### config.mk
export PLATFORM = asap7
export DESIGN_NAME = berger_mem_ctrl_flat
export DESIGN_NICKNAME = d
export VERILOG_FILES = /design/src/rtl/berger_pkg.sv /design/src/rtl/berger_mem_ctrl_if.sv /design/src/rtl/berger_zero_calc.sv /design/src/rtl/berger_mem_ctrl.sv /design/src/flat_wrapper.sv
export SDC_FILE = /design/constraint.sdc
export NUM_CORES = 1
export LEC_CHECK = 0
export ABC_AREA = 1
export BUFFER_PORTS_ARGS = -buffer_cell BUFx2_ASAP7_75t_R
export CAP_MARGIN = 20
export CORE_UTILIZATION = 55
export CORNER = WC
export CTS_BUF_LIST = BUFx8_ASAP7_75t_R
export DETAILED_ROUTE_END_ITERATION = 6
export HOLD_SLACK_MARGIN = 12.0
export PLACE_DENSITY = 0.92
export SETUP_SLACK_MARGIN = 40.0
export SLEW_MARGIN = 20
export SYNTH_ARGS = -nofsm -noshare
export SYNTH_HDL_FRONTEND = slang
export SYNTH_SLANG_ARGS = --single-unit
### constraint.sdc
# times in ps, capacitances in fF
create_clock -name clk -period 915 [get_ports clk]
set_clock_uncertainty 15 [all_clocks]
set_input_delay 137.25 -clock clk [delete_from_list [all_inputs] [get_ports clk]]
set_output_delay 137.25 -clock clk [all_outputs]
set_load 2 [all_outputs]
### src/rtl/berger_pkg.sv
// Shared widths and FSM state encoding for the Berger-coded memory controller.
package berger_pkg;

    localparam int DATA_W  = 8;
    localparam int CHECK_W = 4;
    localparam int CODE_W  = DATA_W + CHECK_W;

    typedef enum logic [1:0] {
        IDLE  = 2'd0,
        ISSUE = 2'd1,
        CHECK = 2'd2,
        RESP  = 2'd3
    } state_t;

endpackage

### src/rtl/berger_mem_ctrl_if.sv
// Host request/response channels and synchronous RAM port of the Berger memory controller.
interface berger_mem_ctrl_if #(
    parameter int ADDR_W = 4
);
    import berger_pkg::*;

    // Both host channels: a transfer happens on a rising edge where valid and ready are
    // both 1; once raised, valid and its payload hold until that edge.
    logic                req_valid;
    logic                req_ready;
    logic                req_we;
    logic [ADDR_W-1:0]   req_addr;
    logic [DATA_W-1:0]   req_wdata;

    logic                rsp_valid;
    logic                rsp_ready;
    logic [DATA_W-1:0]   rsp_data;
    logic                rsp_err;

    // RAM read data is valid the cycle after mem_en.
    logic                mem_en;
    logic                mem_we;
    logic [ADDR_W-1:0]   mem_addr;
    logic [CODE_W-1:0]   mem_wdata;
    logic [CODE_W-1:0]   mem_rdata;

    modport master (
        output req_valid, req_we, req_addr, req_wdata, rsp_ready, mem_rdata,
        input  req_ready, rsp_valid, rsp_data, rsp_err, mem_en, mem_we, mem_addr, mem_wdata
    );

    modport slave (
        input  req_valid, req_we, req_addr, req_wdata, rsp_ready, mem_rdata,
        output req_ready, rsp_valid, rsp_data, rsp_err, mem_en, mem_we, mem_addr, mem_wdata
    );

endinterface

### src/rtl/berger_zero_calc.sv
// Counts the zero bits of one data byte: the Berger check field for that byte.
module berger_zero_calc
    import berger_pkg::*;
(
    input  logic [DATA_W-1:0]  data,
    output logic [CHECK_W-1:0] zeros
);

    always_comb begin
        zeros = CHECK_W'(DATA_W);
        for (int i = 0; i < DATA_W; i++) begin
            zeros = zeros - CHECK_W'(data[i]);
        end
    end

endmodule

### src/rtl/berger_mem_ctrl.sv
// Berger-coded RAM controller: encodes host writes, checks every read, logs errors.
// Define BERGER_SCRUB_EN to add the background scrubber (timer, pointer, arbitration).
module berger_mem_ctrl
    import berger_pkg::*;
#(
    parameter int ADDR_W         = 4,
    parameter int SCRUB_INTERVAL = 255
) (
    input  logic                clk,
    input  logic                rst,
    berger_mem_ctrl_if.slave    bus,
    input  logic                err_clr,
    output logic                err_flag,
    output logic [7:0]          err_count,
    output logic [ADDR_W-1:0]   err_addr,
    output state_t              dbg_state
);

    state_t              state;
    logic                cur_we;
    logic                cur_scrub;
    logic                mem_en_q;
    logic                mem_we_q;
    logic [ADDR_W-1:0]   mem_addr_q;
    logic [CODE_W-1:0]   mem_wdata_q;
    logic                rsp_valid_q;
    logic [DATA_W-1:0]   rsp_data_q;
    logic                rsp_err_q;
    logic [CHECK_W-1:0]  enc_zeros;
    logic [CHECK_W-1:0]  chk_zeros;
    logic                chk_err;
    logic                host_fire;
    logic                scrub_grant;
    logic [ADDR_W-1:0]   scrub_addr;

    berger_zero_calc u_enc_zeros (
        .data  (bus.req_wdata),
        .zeros (enc_zeros)
    );

    berger_zero_calc u_chk_zeros (
        .data  (bus.mem_rdata[CODE_W-1:CHECK_W]),
        .zeros (chk_zeros)
    );

    // Field values 9..15 can never equal a real zero count, so they fail here too.
    assign chk_err       = (chk_zeros != bus.mem_rdata[CHECK_W-1:0]);
    assign bus.req_ready = (state == IDLE) && !scrub_grant;
    assign host_fire     = bus.req_valid && bus.req_ready;

`ifdef BERGER_SCRUB_EN
    localparam int TIMER_W = 16;

    logic [TIMER_W-1:0]  scrub_timer;
    logic [ADDR_W-1:0]   scrub_ptr;
    logic                scrub_pending;
    logic                host_served;
    logic                timer_wrap;

    assign timer_wrap  = (state == IDLE) && (scrub_timer == TIMER_W'(SCRUB_INTERVAL - 1));
    // A waiting host keeps the slot until one host transaction has gone through.
    assign scrub_grant = (state == IDLE) && scrub_pending && (!bus.req_valid || host_served);
    assign scrub_addr  = scrub_ptr;

    always_ff @(posedge clk) begin
        if (rst) begin
            scrub_timer   <= '0;
            scrub_ptr     <= '0;
            scrub_pending <= 1'b0;
            host_served   <= 1'b0;
        end else begin
            if (state == IDLE) begin
                scrub_timer <= timer_wrap ? '0 : scrub_timer + TIMER_W'(1);
            end
            if (scrub_grant) begin
                scrub_pending <= 1'b0;
                host_served   <= 1'b0;
                scrub_ptr     <= scrub_ptr + ADDR_W'(1);
            end else if (host_fire && (scrub_pending || timer_wrap)) begin
                host_served <= 1'b1;
            end
            if (timer_wrap) begin
                scrub_pending <= 1'b1;
            end
        end
    end
`else
    assign scrub_grant = 1'b0;
    assign scrub_addr  = '0;
`endif

    always_ff @(posedge clk) begin
        if (rst) begin
            state       <= IDLE;
            cur_we      <= 1'b0;
            cur_scrub   <= 1'b0;
            mem_en_q    <= 1'b0;
            mem_we_q    <= 1'b0;
            mem_addr_q  <= '0;
            mem_wdata_q <= '0;
            rsp_valid_q <= 1'b0;
            rsp_data_q  <= '0;
            rsp_err_q   <= 1'b0;
        end else begin
            unique case (state)
                IDLE: begin
                    if (scrub_grant) begin
                        state      <= ISSUE;
                        mem_en_q   <= 1'b1;
                        mem_we_q   <= 1'b0;
                        mem_addr_q <= scrub_addr;
                        cur_we     <= 1'b0;
                        cur_scrub  <= 1'b1;
                    end else if (host_fire) begin
                        state       <= ISSUE;
                        mem_en_q    <= 1'b1;
                        mem_we_q    <= bus.req_we;
                        mem_addr_q  <= bus.req_addr;
                        mem_wdata_q <= bus.req_we ? {bus.req_wdata, enc_zeros} : '0;
                        cur_we      <= bus.req_we;
                        cur_scrub   <= 1'b0;
                    end
                end
                ISSUE: begin
                    mem_en_q <= 1'b0;
                    mem_we_q <= 1'b0;
                    state    <= cur_we ? IDLE : CHECK;
                end
                CHECK: begin
                    if (cur_scrub) begin
                        state <= IDLE;
                    end else begin
                        state       <= RESP;
                        rsp_valid_q <= 1'b1;
                        rsp_data_q  <= bus.mem_rdata[CODE_W-1:CHECK_W];
                        rsp_err_q   <= chk_err;
                    end
                end
                RESP: begin
                    if (bus.rsp_ready) begin
                        rsp_valid_q <= 1'b0;
                        state       <= IDLE;
                    end
                end
                default: state <= IDLE;
            endcase
        end
    end

    // mem_addr_q still holds the checked address during CHECK.
    always_ff @(posedge clk) begin
        if (rst) begin
            err_flag  <= 1'b0;
            err_count <= '0;
            err_addr  <= '0;
        end else if ((state == CHECK) && chk_err) begin
            err_flag  <= 1'b1;
            err_count <= err_clr ? 8'd1 : ((err_count == 8'hFF) ? 8'hFF : err_count + 8'd1);
            err_addr  <= mem_addr_q;
        end else if (err_clr) begin
            err_flag  <= 1'b0;
            err_count <= '0;
            err_addr  <= '0;
        end
    end

    assign bus.mem_en    = mem_en_q;
    assign bus.mem_we    = mem_we_q;
    assign bus.mem_addr  = mem_addr_q;
    assign bus.mem_wdata = mem_wdata_q;
    assign bus.rsp_valid = rsp_valid_q;
    assign bus.rsp_data  = rsp_data_q;
    assign bus.rsp_err   = rsp_err_q;
    assign dbg_state     = state;

endmodule

### src/flat_wrapper.sv
// flat-port wrapper written by rule: the top's interface ports become plain ports
module berger_mem_ctrl_flat import berger_pkg::*;
#(
    parameter int ADDR_W         = 4,
    parameter int SCRUB_INTERVAL = 255
)
  (clk, rst, err_clr, err_flag, err_count, err_addr, dbg_state, bus_req_valid, bus_req_we, bus_req_addr, bus_req_wdata, bus_rsp_ready, bus_mem_rdata, bus_req_ready, bus_rsp_valid, bus_rsp_data, bus_rsp_err, bus_mem_en, bus_mem_we, bus_mem_addr, bus_mem_wdata);
  berger_mem_ctrl_if #(.ADDR_W(ADDR_W)) bus_i ();
  input  logic clk;
  input  logic rst;
  input  logic err_clr;
  output logic err_flag;
  output logic [7:0] err_count;
  output logic [ADDR_W-1:0] err_addr;
  output state_t dbg_state;
  input wire logic [$bits(bus_i.req_valid)-1:0] bus_req_valid;
  input wire logic [$bits(bus_i.req_we)-1:0] bus_req_we;
  input wire logic [$bits(bus_i.req_addr)-1:0] bus_req_addr;
  input wire logic [$bits(bus_i.req_wdata)-1:0] bus_req_wdata;
  input wire logic [$bits(bus_i.rsp_ready)-1:0] bus_rsp_ready;
  input wire logic [$bits(bus_i.mem_rdata)-1:0] bus_mem_rdata;
  output wire logic [$bits(bus_i.req_ready)-1:0] bus_req_ready;
  output wire logic [$bits(bus_i.rsp_valid)-1:0] bus_rsp_valid;
  output wire logic [$bits(bus_i.rsp_data)-1:0] bus_rsp_data;
  output wire logic [$bits(bus_i.rsp_err)-1:0] bus_rsp_err;
  output wire logic [$bits(bus_i.mem_en)-1:0] bus_mem_en;
  output wire logic [$bits(bus_i.mem_we)-1:0] bus_mem_we;
  output wire logic [$bits(bus_i.mem_addr)-1:0] bus_mem_addr;
  output wire logic [$bits(bus_i.mem_wdata)-1:0] bus_mem_wdata;
  assign bus_i.req_valid = bus_req_valid;
  assign bus_i.req_we = bus_req_we;
  assign bus_i.req_addr = bus_req_addr;
  assign bus_i.req_wdata = bus_req_wdata;
  assign bus_i.rsp_ready = bus_rsp_ready;
  assign bus_i.mem_rdata = bus_mem_rdata;
  assign bus_req_ready = bus_i.req_ready;
  assign bus_rsp_valid = bus_i.rsp_valid;
  assign bus_rsp_data = bus_i.rsp_data;
  assign bus_rsp_err = bus_i.rsp_err;
  assign bus_mem_en = bus_i.mem_en;
  assign bus_mem_we = bus_i.mem_we;
  assign bus_mem_addr = bus_i.mem_addr;
  assign bus_mem_wdata = bus_i.mem_wdata;
  berger_mem_ctrl #(.ADDR_W(ADDR_W), .SCRUB_INTERVAL(SCRUB_INTERVAL)) u_core (.clk(clk), .rst(rst), .bus(bus_i), .err_clr(err_clr), .err_flag(err_flag), .err_count(err_count), .err_addr(err_addr), .dbg_state(dbg_state));
endmodule
==> results of run 1 <==
[final timing paths]
check	slack, ps	startpoint	endpoint	depth (start not counted)
setup / recovery	163	bus_mem_rdata[5]	u_core.err_count[4]	11
hold / removal	67	u_core.err_flag	u_core.err_flag	1
setup reg to reg	355	u_core.dbg_state[0]	u_core.err_count[4]	6
hold reg to reg	67	u_core.err_flag	u_core.err_flag	1
[registers in the layout, indices dropped and copies added, names as in the netlist]
signal and flops:
u_core.err_count 8, u_core.bus.mem_we 1, u_core.bus.mem_wdata 12, u_core.err_flag 1, u_core.bus.mem_en 1, u_core.err_addr 4, u_core.bus.rsp_err 1, u_core.dbg_state 2
u_core.bus.rsp_data 8, u_core.bus.mem_addr 4, u_core.cur_we 1, u_core.bus.rsp_valid 1
[cell usage in the layout, fill, tap and decap left out, drive strengths merged]
master / netlist / layout
NAND3: 8 / 8
NOR2: 25 / 25
OAI22: 3 / 3
XNOR2: 2 / 2
FA: 7 / 7
AO21: 6 / 6
AO22: 11 / 11
AND2: 18 / 18
OAI21: 11 / 11
AOI21: 16 / 16
AND3: 3 / 3
OA21: 27 / 27
OR3: 2 / 2
XOR2: 7 / 7
NAND2: 26 / 26
INV: 65 / 68
OR2: 2 / 2
BUF: 11 / 80
DFFHQN: 44 / 44
[worst max-delay path, delay by kind of cell]
| kind | cells | cell delay [ps] |
|---|---|---|
| fa+ha+maj | 2 | 224 |
| simple gates | 4 | 151 |
| compound gates | 2 | 122 |
| xor+xnor | 2 | 117 |
| buf+inv | 1 | 30 |
[synth_stat cells]
| cell type | number | area [um^2] |
|---|---|---|
| AO21x1 | 6 | 0.525 |
| BUFx6f | 2 | 0.292 |
| NOR2x1 | 20 | 1.75 |
| NAND3x1 | 8 | 1.28 |
| AND2x2 | 17 | 1.49 |
| NAND2x2 | 4 | 0.583 |
| FAx1 | 7 | 1.43 |
| OAI21x1 | 11 | 1.28 |
| INVx1 | 63 | 2.76 |
| AOI21x1 | 16 | 1.87 |
| AND3x1 | 3 | 0.262 |
| OR3x1 | 2 | 0.175 |
| DFFHQNx1 | 44 | 12.8 |
| XNOR2x2 | 2 | 0.321 |
| NOR2x2 | 5 | 0.729 |
| XOR2x1 | 2 | 0.350 |
| AND2x4 | 1 | 0.146 |
| BUFx2 | 9 | 0.656 |
| NAND2x1 | 22 | 1.92 |
| AO22x1 | 11 | 1.44 |
| OR2x2 | 2 | 0.175 |
| OAI22x1 | 3 | 0.437 |
| OA21x2 | 27 | 2.76 |
| XOR2x2 | 5 | 0.802 |
| INVx2 | 2 | 0.117 |
[final cells by class]
cell class / count / area [um^2]
Inverter: 65 / 2.89
Clock inverter: 3 / 0.277
Sequential cell: 44 / 12.8
Tap cell: 58 / 1.69
Multi-Input combinational cell: 174 / 19.7
Timing Repair Buffer: 75 / 5.47
Fill cell: 327 / 19.7
Clock buffer: 5 / 0.875
[power by group through the flow]
stage	clock network [mW]	logic [mW]	registers [mW]
2_1_floorplan	0	0.0310	0.0521
3_3_place_gp	0	0.0378	0.0523
3_5_place_dp	0	0.0385	0.0523
4_1_cts	0.0326	0.0387	0.0508
5_1_grt	0.0340	0.0404	0.0509
6_report	0.0326	0.0385	0.0507
[routing by layer]
metal / global-route usage, % / up-vias / wire (um)
M1: - / 1031 / -
M2: 15.9 / 1318 / 235
M3: 16.7 / 144 / 306
M4: 3.16 / 47 / 63
M5: 4.27 / 0 / 49
M6: 0 / 0 / 0
M7: 0 / - / 0
[cell families after synthesis]
| kind of cell | Yosys count | synth area share (%) |
|---|---|---|
| compound gates | 74 | 22.8 |
| xor+xnor | 9 | 4.05 |
| fa+ha+maj | 7 | 3.93 |
| buf+inv | 76 | 10.5 |
| flops | 44 | 35.3 |
| simple gates | 84 | 23.4 |
==> flow_metrics.py, run 1 <==
metrics = {
    "outcome": {
        "status": "completed",
    },
    "placed_design": {
        "post_dp_cell_area_um2": 42.6,
        "post-place-cells": 416,
        "dpl_worst_slack_ps": 86.9,
        "gp_congestion": 0.532,
        "hpwl_um": 533,
        "port_buffers": 73,
    },
    "die": {
        "die_x_um": 10.1,
        "rows": 29,
        "dieArea_um2": 103,
        "initial_core_util_pct": 57.4,
        "core_area_um2": 63.4,
        "die_h_um": 10.1,
        "io_pins": 74,
    },
    "final_layout": {
        "design_area_um2": 43.8,
        "final_core_util_pct": 69.0,
        "nets": 402,
        "diodes": 0,
        "finalNonFillerCells": 424,
        "drive_gt1_share_pct": 40.7,
        "area_delta_synth_final_pct": 20.3,
    },
    "global_route": {
        "grt_max_degree": 32,
        "gr-total-overflow": 0,
        "grtUsageTotal_pct": 8.21,
        "grt_pass1_wl_um": 1080,
        "first_global_vias": 2592,
    },
    "critical_path": {
        "critPathMaxFanout": 12,
        "worstPathCellList": "BUFx2 -> FAx1 -> NAND2x1 -> FAx1 -> XOR2x2 -> XOR2x1 -> OAI21x1 -> NOR2x1 -> AOI21x1 -> NOR2x1 -> NOR2x2",
        "endpoint_kind": "flop",
        "start_kind": "primary input",
        "arrival_ps": 784,
        "required_ps": 947,
        "crit_slowest_cell": "FAx1",
        "slowest_delay_ps": 127,
        "crit_type": "primary input to flop",
    },
    "power_and_ir_drop": {
        "p_per_area_mw_per_mm2": 2780,
        "ir_drop_v": 0.000950,
        "p_int_uw": 82.3,
        "clkPwrFrac_pct": 26.7,
        "swShare_pct": 32.0,
        "total_power_uw": 122,
        "p_comb_share_pct": 31.6,
        "p_switching_uw": 39.0,
        "seqPwrFrac_pct": 41.7,
        "p_leak_nw": 535,
    },
    "clocking": {
        "clk_latency_ps": 70,
        "cts_tree": "built",
        "hold_buffers": 0,
        "post-cts-setup-buffer-count": 0,
        "cts_buffers": 5,
        "cts_resized": 0,
        "cts.clk_slew.worst_paths_ps": 26,
        "cts_sinks": 44,
        "clockBufferDepth": 2,
        "htreeDepth": 2,
        "cts_root_buf": "BUFx8",
    },
    "logic_synthesis": {
        "yosys_warnings": 1,
        "synth_area_per_cell_um2": 0.124,
        "post_synth_num_cell_types": 25,
        "syn_nets": 331,
        "synth_area_um2": 36.4,
        "synth-seq-cells": 44,
        "ys_seq_area_share_pct": 35.3,
        "syn_inst": 294,
    },
    "timing": {
        "rsz0062_at_grt": "no",
        "hold_violations": 0,
        "timing.slew.headroom_pct": 31.0,
        "fmax_mhz": 1330,
        "tightest_slew_ps": 221,
        "setup_ws_ps": 163,
        "min_period_ps": 752,
        "post-route-period-util_pct": 82.1,
        "holdWs_ps": 67.3,
        "setup_violations": 0,
        "finalSetupTns_ps": 0,
        "slew_violations": 0,
    },
    "routing": {
        "vias": 2540,
        "vias_per_cell": 5.99,
        "firstDrtPassIters": 2,
        "wirelength_um": 655,
        "wl_per_cell_um": 1.54,
        "drtIter0Drc": 19,
        "ant_nets": 0,
        "drc": 0,
    },
    "hold_path": {
        "min_path_type": "flop to flop",
    },
    "job": {
        "drv_cap": 0,
    },
}
Power figures use the tool's default switching activity.
==> run 2: changes to the inputs <==
Settings changed: ABC_AREA 1 to 0, CORE_UTILIZATION 55 to 50, PLACE_DENSITY 0.92 to 0.89.
Clock period 915 ps to 660 ps, I/O delays scaled along.
==> run 2 against run 1 <==
Worst setup slack worse by 120 ps. Flip-flop and latch count is the same. Clock power rose by 27%. Critical path type unchanged. Critical endpoint is now u_core.err_addr[3].
==> flow_metrics.py, run 2 <==
metrics = {
    "final_layout": {
        "largest_reg_flops": 12,
        "drive_gt1_share_pct": 44.2,
        "area_delta_synth_final_pct": 20.9,
        "finalNonFillerCells": 415,
        "design_area_um2": 43.1,
        "nets": 391,
        "layout_common_cells": "BUFx2, INVx1, DFFHQNx1, AO21x1, OA211x2",
        "layout_commonest_cell": "BUFx2",
        "diodes": 0,
    },
    "critical_path": {
        "rr_startpoint": "u_core.dbg_state[1]",
        "critPathMaxFanout": 5,
        "rr_endpoint": "u_core.err_count[5]",
        "crit_type": "primary input to flop",
        "required_ps": 692,
        "regToRegSetupSlack_ps": 181,
        "reg2reg_depth": 7,
        "arrival_ps": 652,
        "endpoint_kind": "flop",
        "start_kind": "primary input",
    },
    "placed_design": {
        "post-place-cells": 402,
        "post_dp_cell_area_um2": 40.7,
        "gp_congestion": 0.545,
        "hpwl_um": 516,
        "port_buffers": 73,
    },
    "die": {
        "die_h_um": 10.4,
        "io_pins": 74,
        "dieArea_um2": 109,
        "initial_core_util_pct": 52.6,
        "rows": 30,
        "core_area_um2": 67.8,
        "die_x_um": 10.4,
    },
    "logic_synthesis": {
        "yosys_warnings": 1,
        "synth_area_um2": 35.6,
        "synthTopCellsByCount": "INVx1, DFFHQNx1, BUFx2",
        "yosys_most_used_dff": "DFFHQNx1",
        "ys_top_cells_by_area": "DFFHQNx1, INVx1, OA211x2, BUFx2, AO21x1",
        "synth_top_cell_area_share_pct": 36.0,
        "post_synth_num_cell_types": 29,
        "ys_seq_area_share_pct": 36.0,
        "synth_area_per_cell_um2": 0.121,
        "yosysMostFrequentCell": "INVx1",
        "synth-seq-cells": 44,
        "yosysTopAreaCell": "DFFHQNx1",
        "syn_nets": 331,
        "async_flop_share_pct": 0,
        "syn_inst": 294,
    },
    "routing": {
        "vias_per_cell": 6.28,
        "drc": 0,
        "wl_per_cell_um": 1.63,
        "firstDrtPassIters": 4,
        "wirelength_um": 677,
        "ant_nets": 0,
        "vias": 2606,
        "drtIter0Drc": 47,
    },
    "hold_path": {
        "holdPathEnd": "u_core.bus.rsp_data[4]",
        "min_path_type": "primary input to flop",
        "hold_depth": 2,
        "hp-start": "bus_mem_rdata[8]",
    },
    "global_route": {
        "first_global_vias": 2609,
        "gr-total-overflow": 0,
        "grt_pass1_wl_um": 1090,
        "grt_max_degree": 29,
        "grtUsageTotal_pct": 7.67,
    },
    "clocking": {
        "cts_sinks": 44,
        "cts_buffers": 5,
        "cts_tree": "built",
        "cts_root_buf": "BUFx8",
        "clockBufferDepth": 2,
        "htreeDepth": 2,
        "cts.clk_slew.worst_paths_ps": 24,
        "clk_latency_ps": 68,
        "hold_buffers": 0,
    },
    "power_and_ir_drop": {
        "p_per_area_mw_per_mm2": 3890,
        "ir_drop_v": 0.00130,
        "total_power_uw": 167,
        "p_leak_nw": 582,
    },
    "timing": {
        "setup_violations": 0,
        "slew_violations": 0,
        "timing.slew.headroom_pct": 41.4,
        "min_period_ps": 620,
        "hold_violations": 0,
        "fmax_mhz": 1610,
        "tightest_slew_ps": 187,
        "post-route-period-util_pct": 94.0,
        "rsz0062_at_grt": "yes",
    },
    "job": {
        "drv_cap": 0,
    },
    "outcome": {
        "status": "completed",
    },
}
run 2: layout make-up:
cell class	count	area [um^2]
Timing Repair Buffer	86	7.36
Fill cell	350	24.7
Clock buffer	5	0.875
Multi-Input combinational cell	163	17.7
Sequential cell	44	12.8
Tap cell	60	1.75
Clock inverter	3	0.175
Inverter	54	2.38
run 2: where the power goes:
group / total, mW / internal, mW / switching [mW]
clock network: 0.0415 / 0.0212 / 0.0203
logic: 0.0544 / 0.0287 / 0.0253
registers: 0.0715 / 0.0687 / 0.00270
total: 0.167 / 0.119 / 0.0483
run 2: timing repair:
action,4_1_cts,5_1_grt
setup buffers,3,0
resized for setup,23,2
pin swaps,10,7
cloned,0,0
endpoints found under the setup margin,11,14
run 2: through the flow:
| stage | utilization, % | worst slack [ps] | hold slack [ps] | setup TNS [ps] |
|---|---|---|---|---|
| 2_1_floorplan | - | -78.7 | 76.2 | -910 |
| 3_3_place_gp | 60.0 | -46.8 | 77.6 | -477 |
| 3_5_place_dp | 60.0 | -67.2 | 78.4 | -752 |
| 4_1_cts | 62.9 | 38.8 | 61.0 | 0 |
| 5_1_grt | 63.5 | 25.9 | 59.6 | 0 |
| 6_report | 63.5 | 39.9 | 62.1 | 0 |
run 2: cell families after synthesis:
logic type,synth area share (%)
AOI/OAI and AO/OA,21.4
xor gates and xnor gates,4.54
adders and majority gates,4.38
buffers and inverters,14.5
DFF,36.0
and+or+nand+nor,19.2
run 2: worst max path at each step:
| stage | start | endpoint | cells past startpoint |
|---|---|---|---|
| finish | bus_mem_rdata[9] | u_core.err_addr[3] | 13 |
| global route | bus_mem_rdata[5] | u_core.err_addr[3] | 13 |
| CTS | bus_mem_rdata[9] | u_core.bus.rsp_err | 13 |
| detailed placement | bus_mem_rdata[4] | u_core.err_addr[3] | 11 |
| global placement | bus_mem_rdata[4] | u_core.err_addr[3] | 11 |
| floorplan | bus_mem_rdata[4] | u_core.err_count[1] | 11 |
run 2: routing by layer:
| layer | up-vias | wire (um) | part of all wire [%] | GRT usage, % |
|---|---|---|---|---|
| M4 | 48 | 74 | 11 | 4.19 |
| M1 | 1044 | - | - | - |
| M7 | - | 0 | 0 | 0 |
| M5 | 0 | 45 | 6.6 | 3.89 |
| M3 | 170 | 324 | 48 | 14.7 |
| M6 | 0 | 0 | 0 | 0 |
| M2 | 1344 | 232 | 34 | 15.1 |
run 2: worst max-delay path, stage by stage:
cell,delay (ps)
BUFx12f,20
FAx1,51
BUFx3,40
NAND2x2,14
FAx1,94
BUFx3,39
XOR2x2,56
OA21x2,36
AOI211x1,21
OA211x2,70
BUFx6f,36
OR4x1,57
OAI21x1,15
==> run 3: changes to the inputs <==
==> constraint.sdc (replaced) <==
# times in ps, capacitances in fF
create_clock -name clk -period 660 [get_ports clk]
set_clock_uncertainty 15 [all_clocks]
set_input_delay 132 -clock clk [delete_from_list [all_inputs] [get_ports clk]]
set_output_delay 132 -clock clk [all_outputs]
set_load 2 [all_outputs]
==> run 3 against run 2 <==
Sequential share of layout area shrank 0.24 points. Sequential power shrank 0.7%. Cell count rose by 0.48%. Clock-buffer cell count unchanged. Die area unchanged. Global-route usage barely moved. Worst hold slack gained 20 ps. Non-clock buffer count up 3. Flip-flop and latch count unchanged. Wire length up 1.8%. Combinational power rose by 3%. Via count is 1.6% higher. Largest cell class unchanged. Highest routed layer unchanged.
==> flow_metrics.py, run 3 (synthesized netlist as in run 2, its figures left out) <==
metrics = {
    "final_layout": {
        "area_delta_synth_final_pct": 21.8,
        "largest_reg_flops": 12,
        "diodes": 0,
        "final-seq-area_um2": 12.8,
        "nets": 394,
        "fillers": 347,
        "final_core_util_pct": 64.1,
        "drive_gt1_share_pct": 44.5,
        "design_area_um2": 43.4,
        "layout_commonest_cell": "BUFx2",
        "multi_input_area_um2": 17.7,
        "layout_common_cells": "BUFx2, INVx1, DFFHQNx1, AO21x1, OA211x2",
    },
    "critical_path": {
        "required_ps": 692,
        "worstPathCellList": "BUFx12f -> FAx1 -> BUFx3 -> NAND2x2 -> FAx1 -> XOR2x2 -> OA21x2 -> AOI211x1 -> OA211x2 -> BUFx6f -> OR4x1 -> OAI21x1",
        "regToRegSetupSlack_ps": 203,
        "crit_type": "primary input to flop",
        "slowest_delay_ps": 104,
        "start_kind": "primary input",
        "crit_slowest_cell": "FAx1",
        "critPathMaxFanout": 5,
        "crit_top_cell": "FAx1",
        "arrival_ps": 675,
        "endpoint_kind": "flop",
    },
    "power_and_ir_drop": {
        "p_per_area_mw_per_mm2": 3860,
        "p_leak_nw": 588,
        "ir_drop_v": 0.00128,
    },
    "clocking": {
        "cts_tree": "built",
        "cts.clk_slew.worst_paths_ps": 24,
        "htreeDepth": 2,
        "clockBufferDepth": 2,
        "cts_buffers": 5,
        "cts_sinks": 44,
        "cts_root_buf": "BUFx8",
        "clk_latency_ps": 69,
    },
    "hold_path": {
        "min_path_type": "flop to flop",
    },
    "timing": {
        "fmax_mhz": 1560,
        "hold_violations": 0,
        "holdWs_ps": 81.9,
        "timing.slew.headroom_pct": 40.8,
        "post-route-period-util_pct": 97.4,
        "setup_violations": 0,
        "tightest_slew_ps": 189,
        "rsz0062_at_grt": "yes",
        "min_period_ps": 643,
        "finalSetupTns_ps": 0,
        "slew_violations": 0,
    },
    "die": {
        "dieArea_um2": 109,
        "core_area_um2": 67.8,
        "initial_core_util_pct": 52.6,
        "die_x_um": 10.4,
        "io_pins": 74,
        "rows": 30,
        "die_h_um": 10.4,
    },
    "routing": {
        "drtIter0Drc": 70,
        "drc": 0,
        "vias": 2648,
        "wl_per_cell_um": 1.65,
        "ant_nets": 0,
        "firstDrtPassIters": 3,
        "vias_per_cell": 6.35,
        "wirelength_um": 689,
    },
    "global_route": {
        "gr-total-overflow": 0,
        "first_global_vias": 2618,
        "grt_max_degree": 29,
        "grtUsageTotal_pct": 7.69,
        "grt_pass1_wl_um": 1100,
    },
    "placed_design": {
        "post_dp_cell_area_um2": 40.8,
        "port_buffers": 73,
        "gp_congestion": 0.545,
        "hpwl_um": 527,
    },
    "outcome": {
        "status": "completed",
    },
    "job": {
        "drv_cap": 0,
    },
}
run 3: path summary, 6_finish.rpt:
kind,from,endpoint,depth (start not counted)
max,bus_mem_rdata[5],u_core.err_addr[1],12
min,u_core.bus.mem_addr[2],u_core.err_addr[2],2
max reg2reg,u_core.dbg_state[0],u_core.bus.mem_wdata[3],5
min reg2reg,u_core.bus.mem_addr[2],u_core.err_addr[2],2
run 3: what timing repair did:
item | in CTS | in global routing
setup buffers | 4 | 0
resized for setup | 25 | 3
setup endpoints to repair | 14 | 14
pin swaps | 13 | 8
hold buffers | 0 | 0
run 3: critical path: cells and delay by family:
kind / cells / cell delay [ps]
xor+xnor: 1 / 75
compound gates: 4 / 142
fa+ha+maj: 2 / 155
buf+inv: 3 / 97
simple gates: 2 / 72
run 3: power breakdown:
part | leakage, nW | internal, mW | switching, mW
Clock | 17.6 | 0.0207 | 0.0196
Sequential | 115 | 0.0687 | 0.00219
Combinational | 455 | 0.0297 | 0.0261
Total | 588 | 0.119 | 0.0479
run 3: metrics by stage:
stage | setup WS (ps) | instances | power [mW]
after floorplan | -112 | 294 | 0.115
after global placement | -78.9 | 404 | 0.125
after detailed placement | -101 | 404 | 0.125
after CTS | 8.72 | 415 | 0.167
after global routing | -8.04 | 417 | 0.172
final | 17.2 | 417 | 0.168
run 3: final cells by class:
| type | instances | share of cell area, % |
|---|---|---|
| Tap cell | 60 | 4.03 |
| Sequential cell | 44 | 29.5 |
| Clock buffer | 5 | 2.01 |
| Timing Repair Buffer | 89 | 17.9 |
| Multi-Input combinational cell | 163 | 40.8 |
| Inverter | 54 | 5.47 |
| Clock inverter | 2 | 0.235 |
run 3: routing by layer:
layer,vias up,routed length [um],global-route usage [%]
M1,1049,-,-
M2,1373,239,14.9
M3,181,327,15.3
M4,45,80,3.86
M5,0,41,3.59
M6,0,0,0
M7,-,0,0
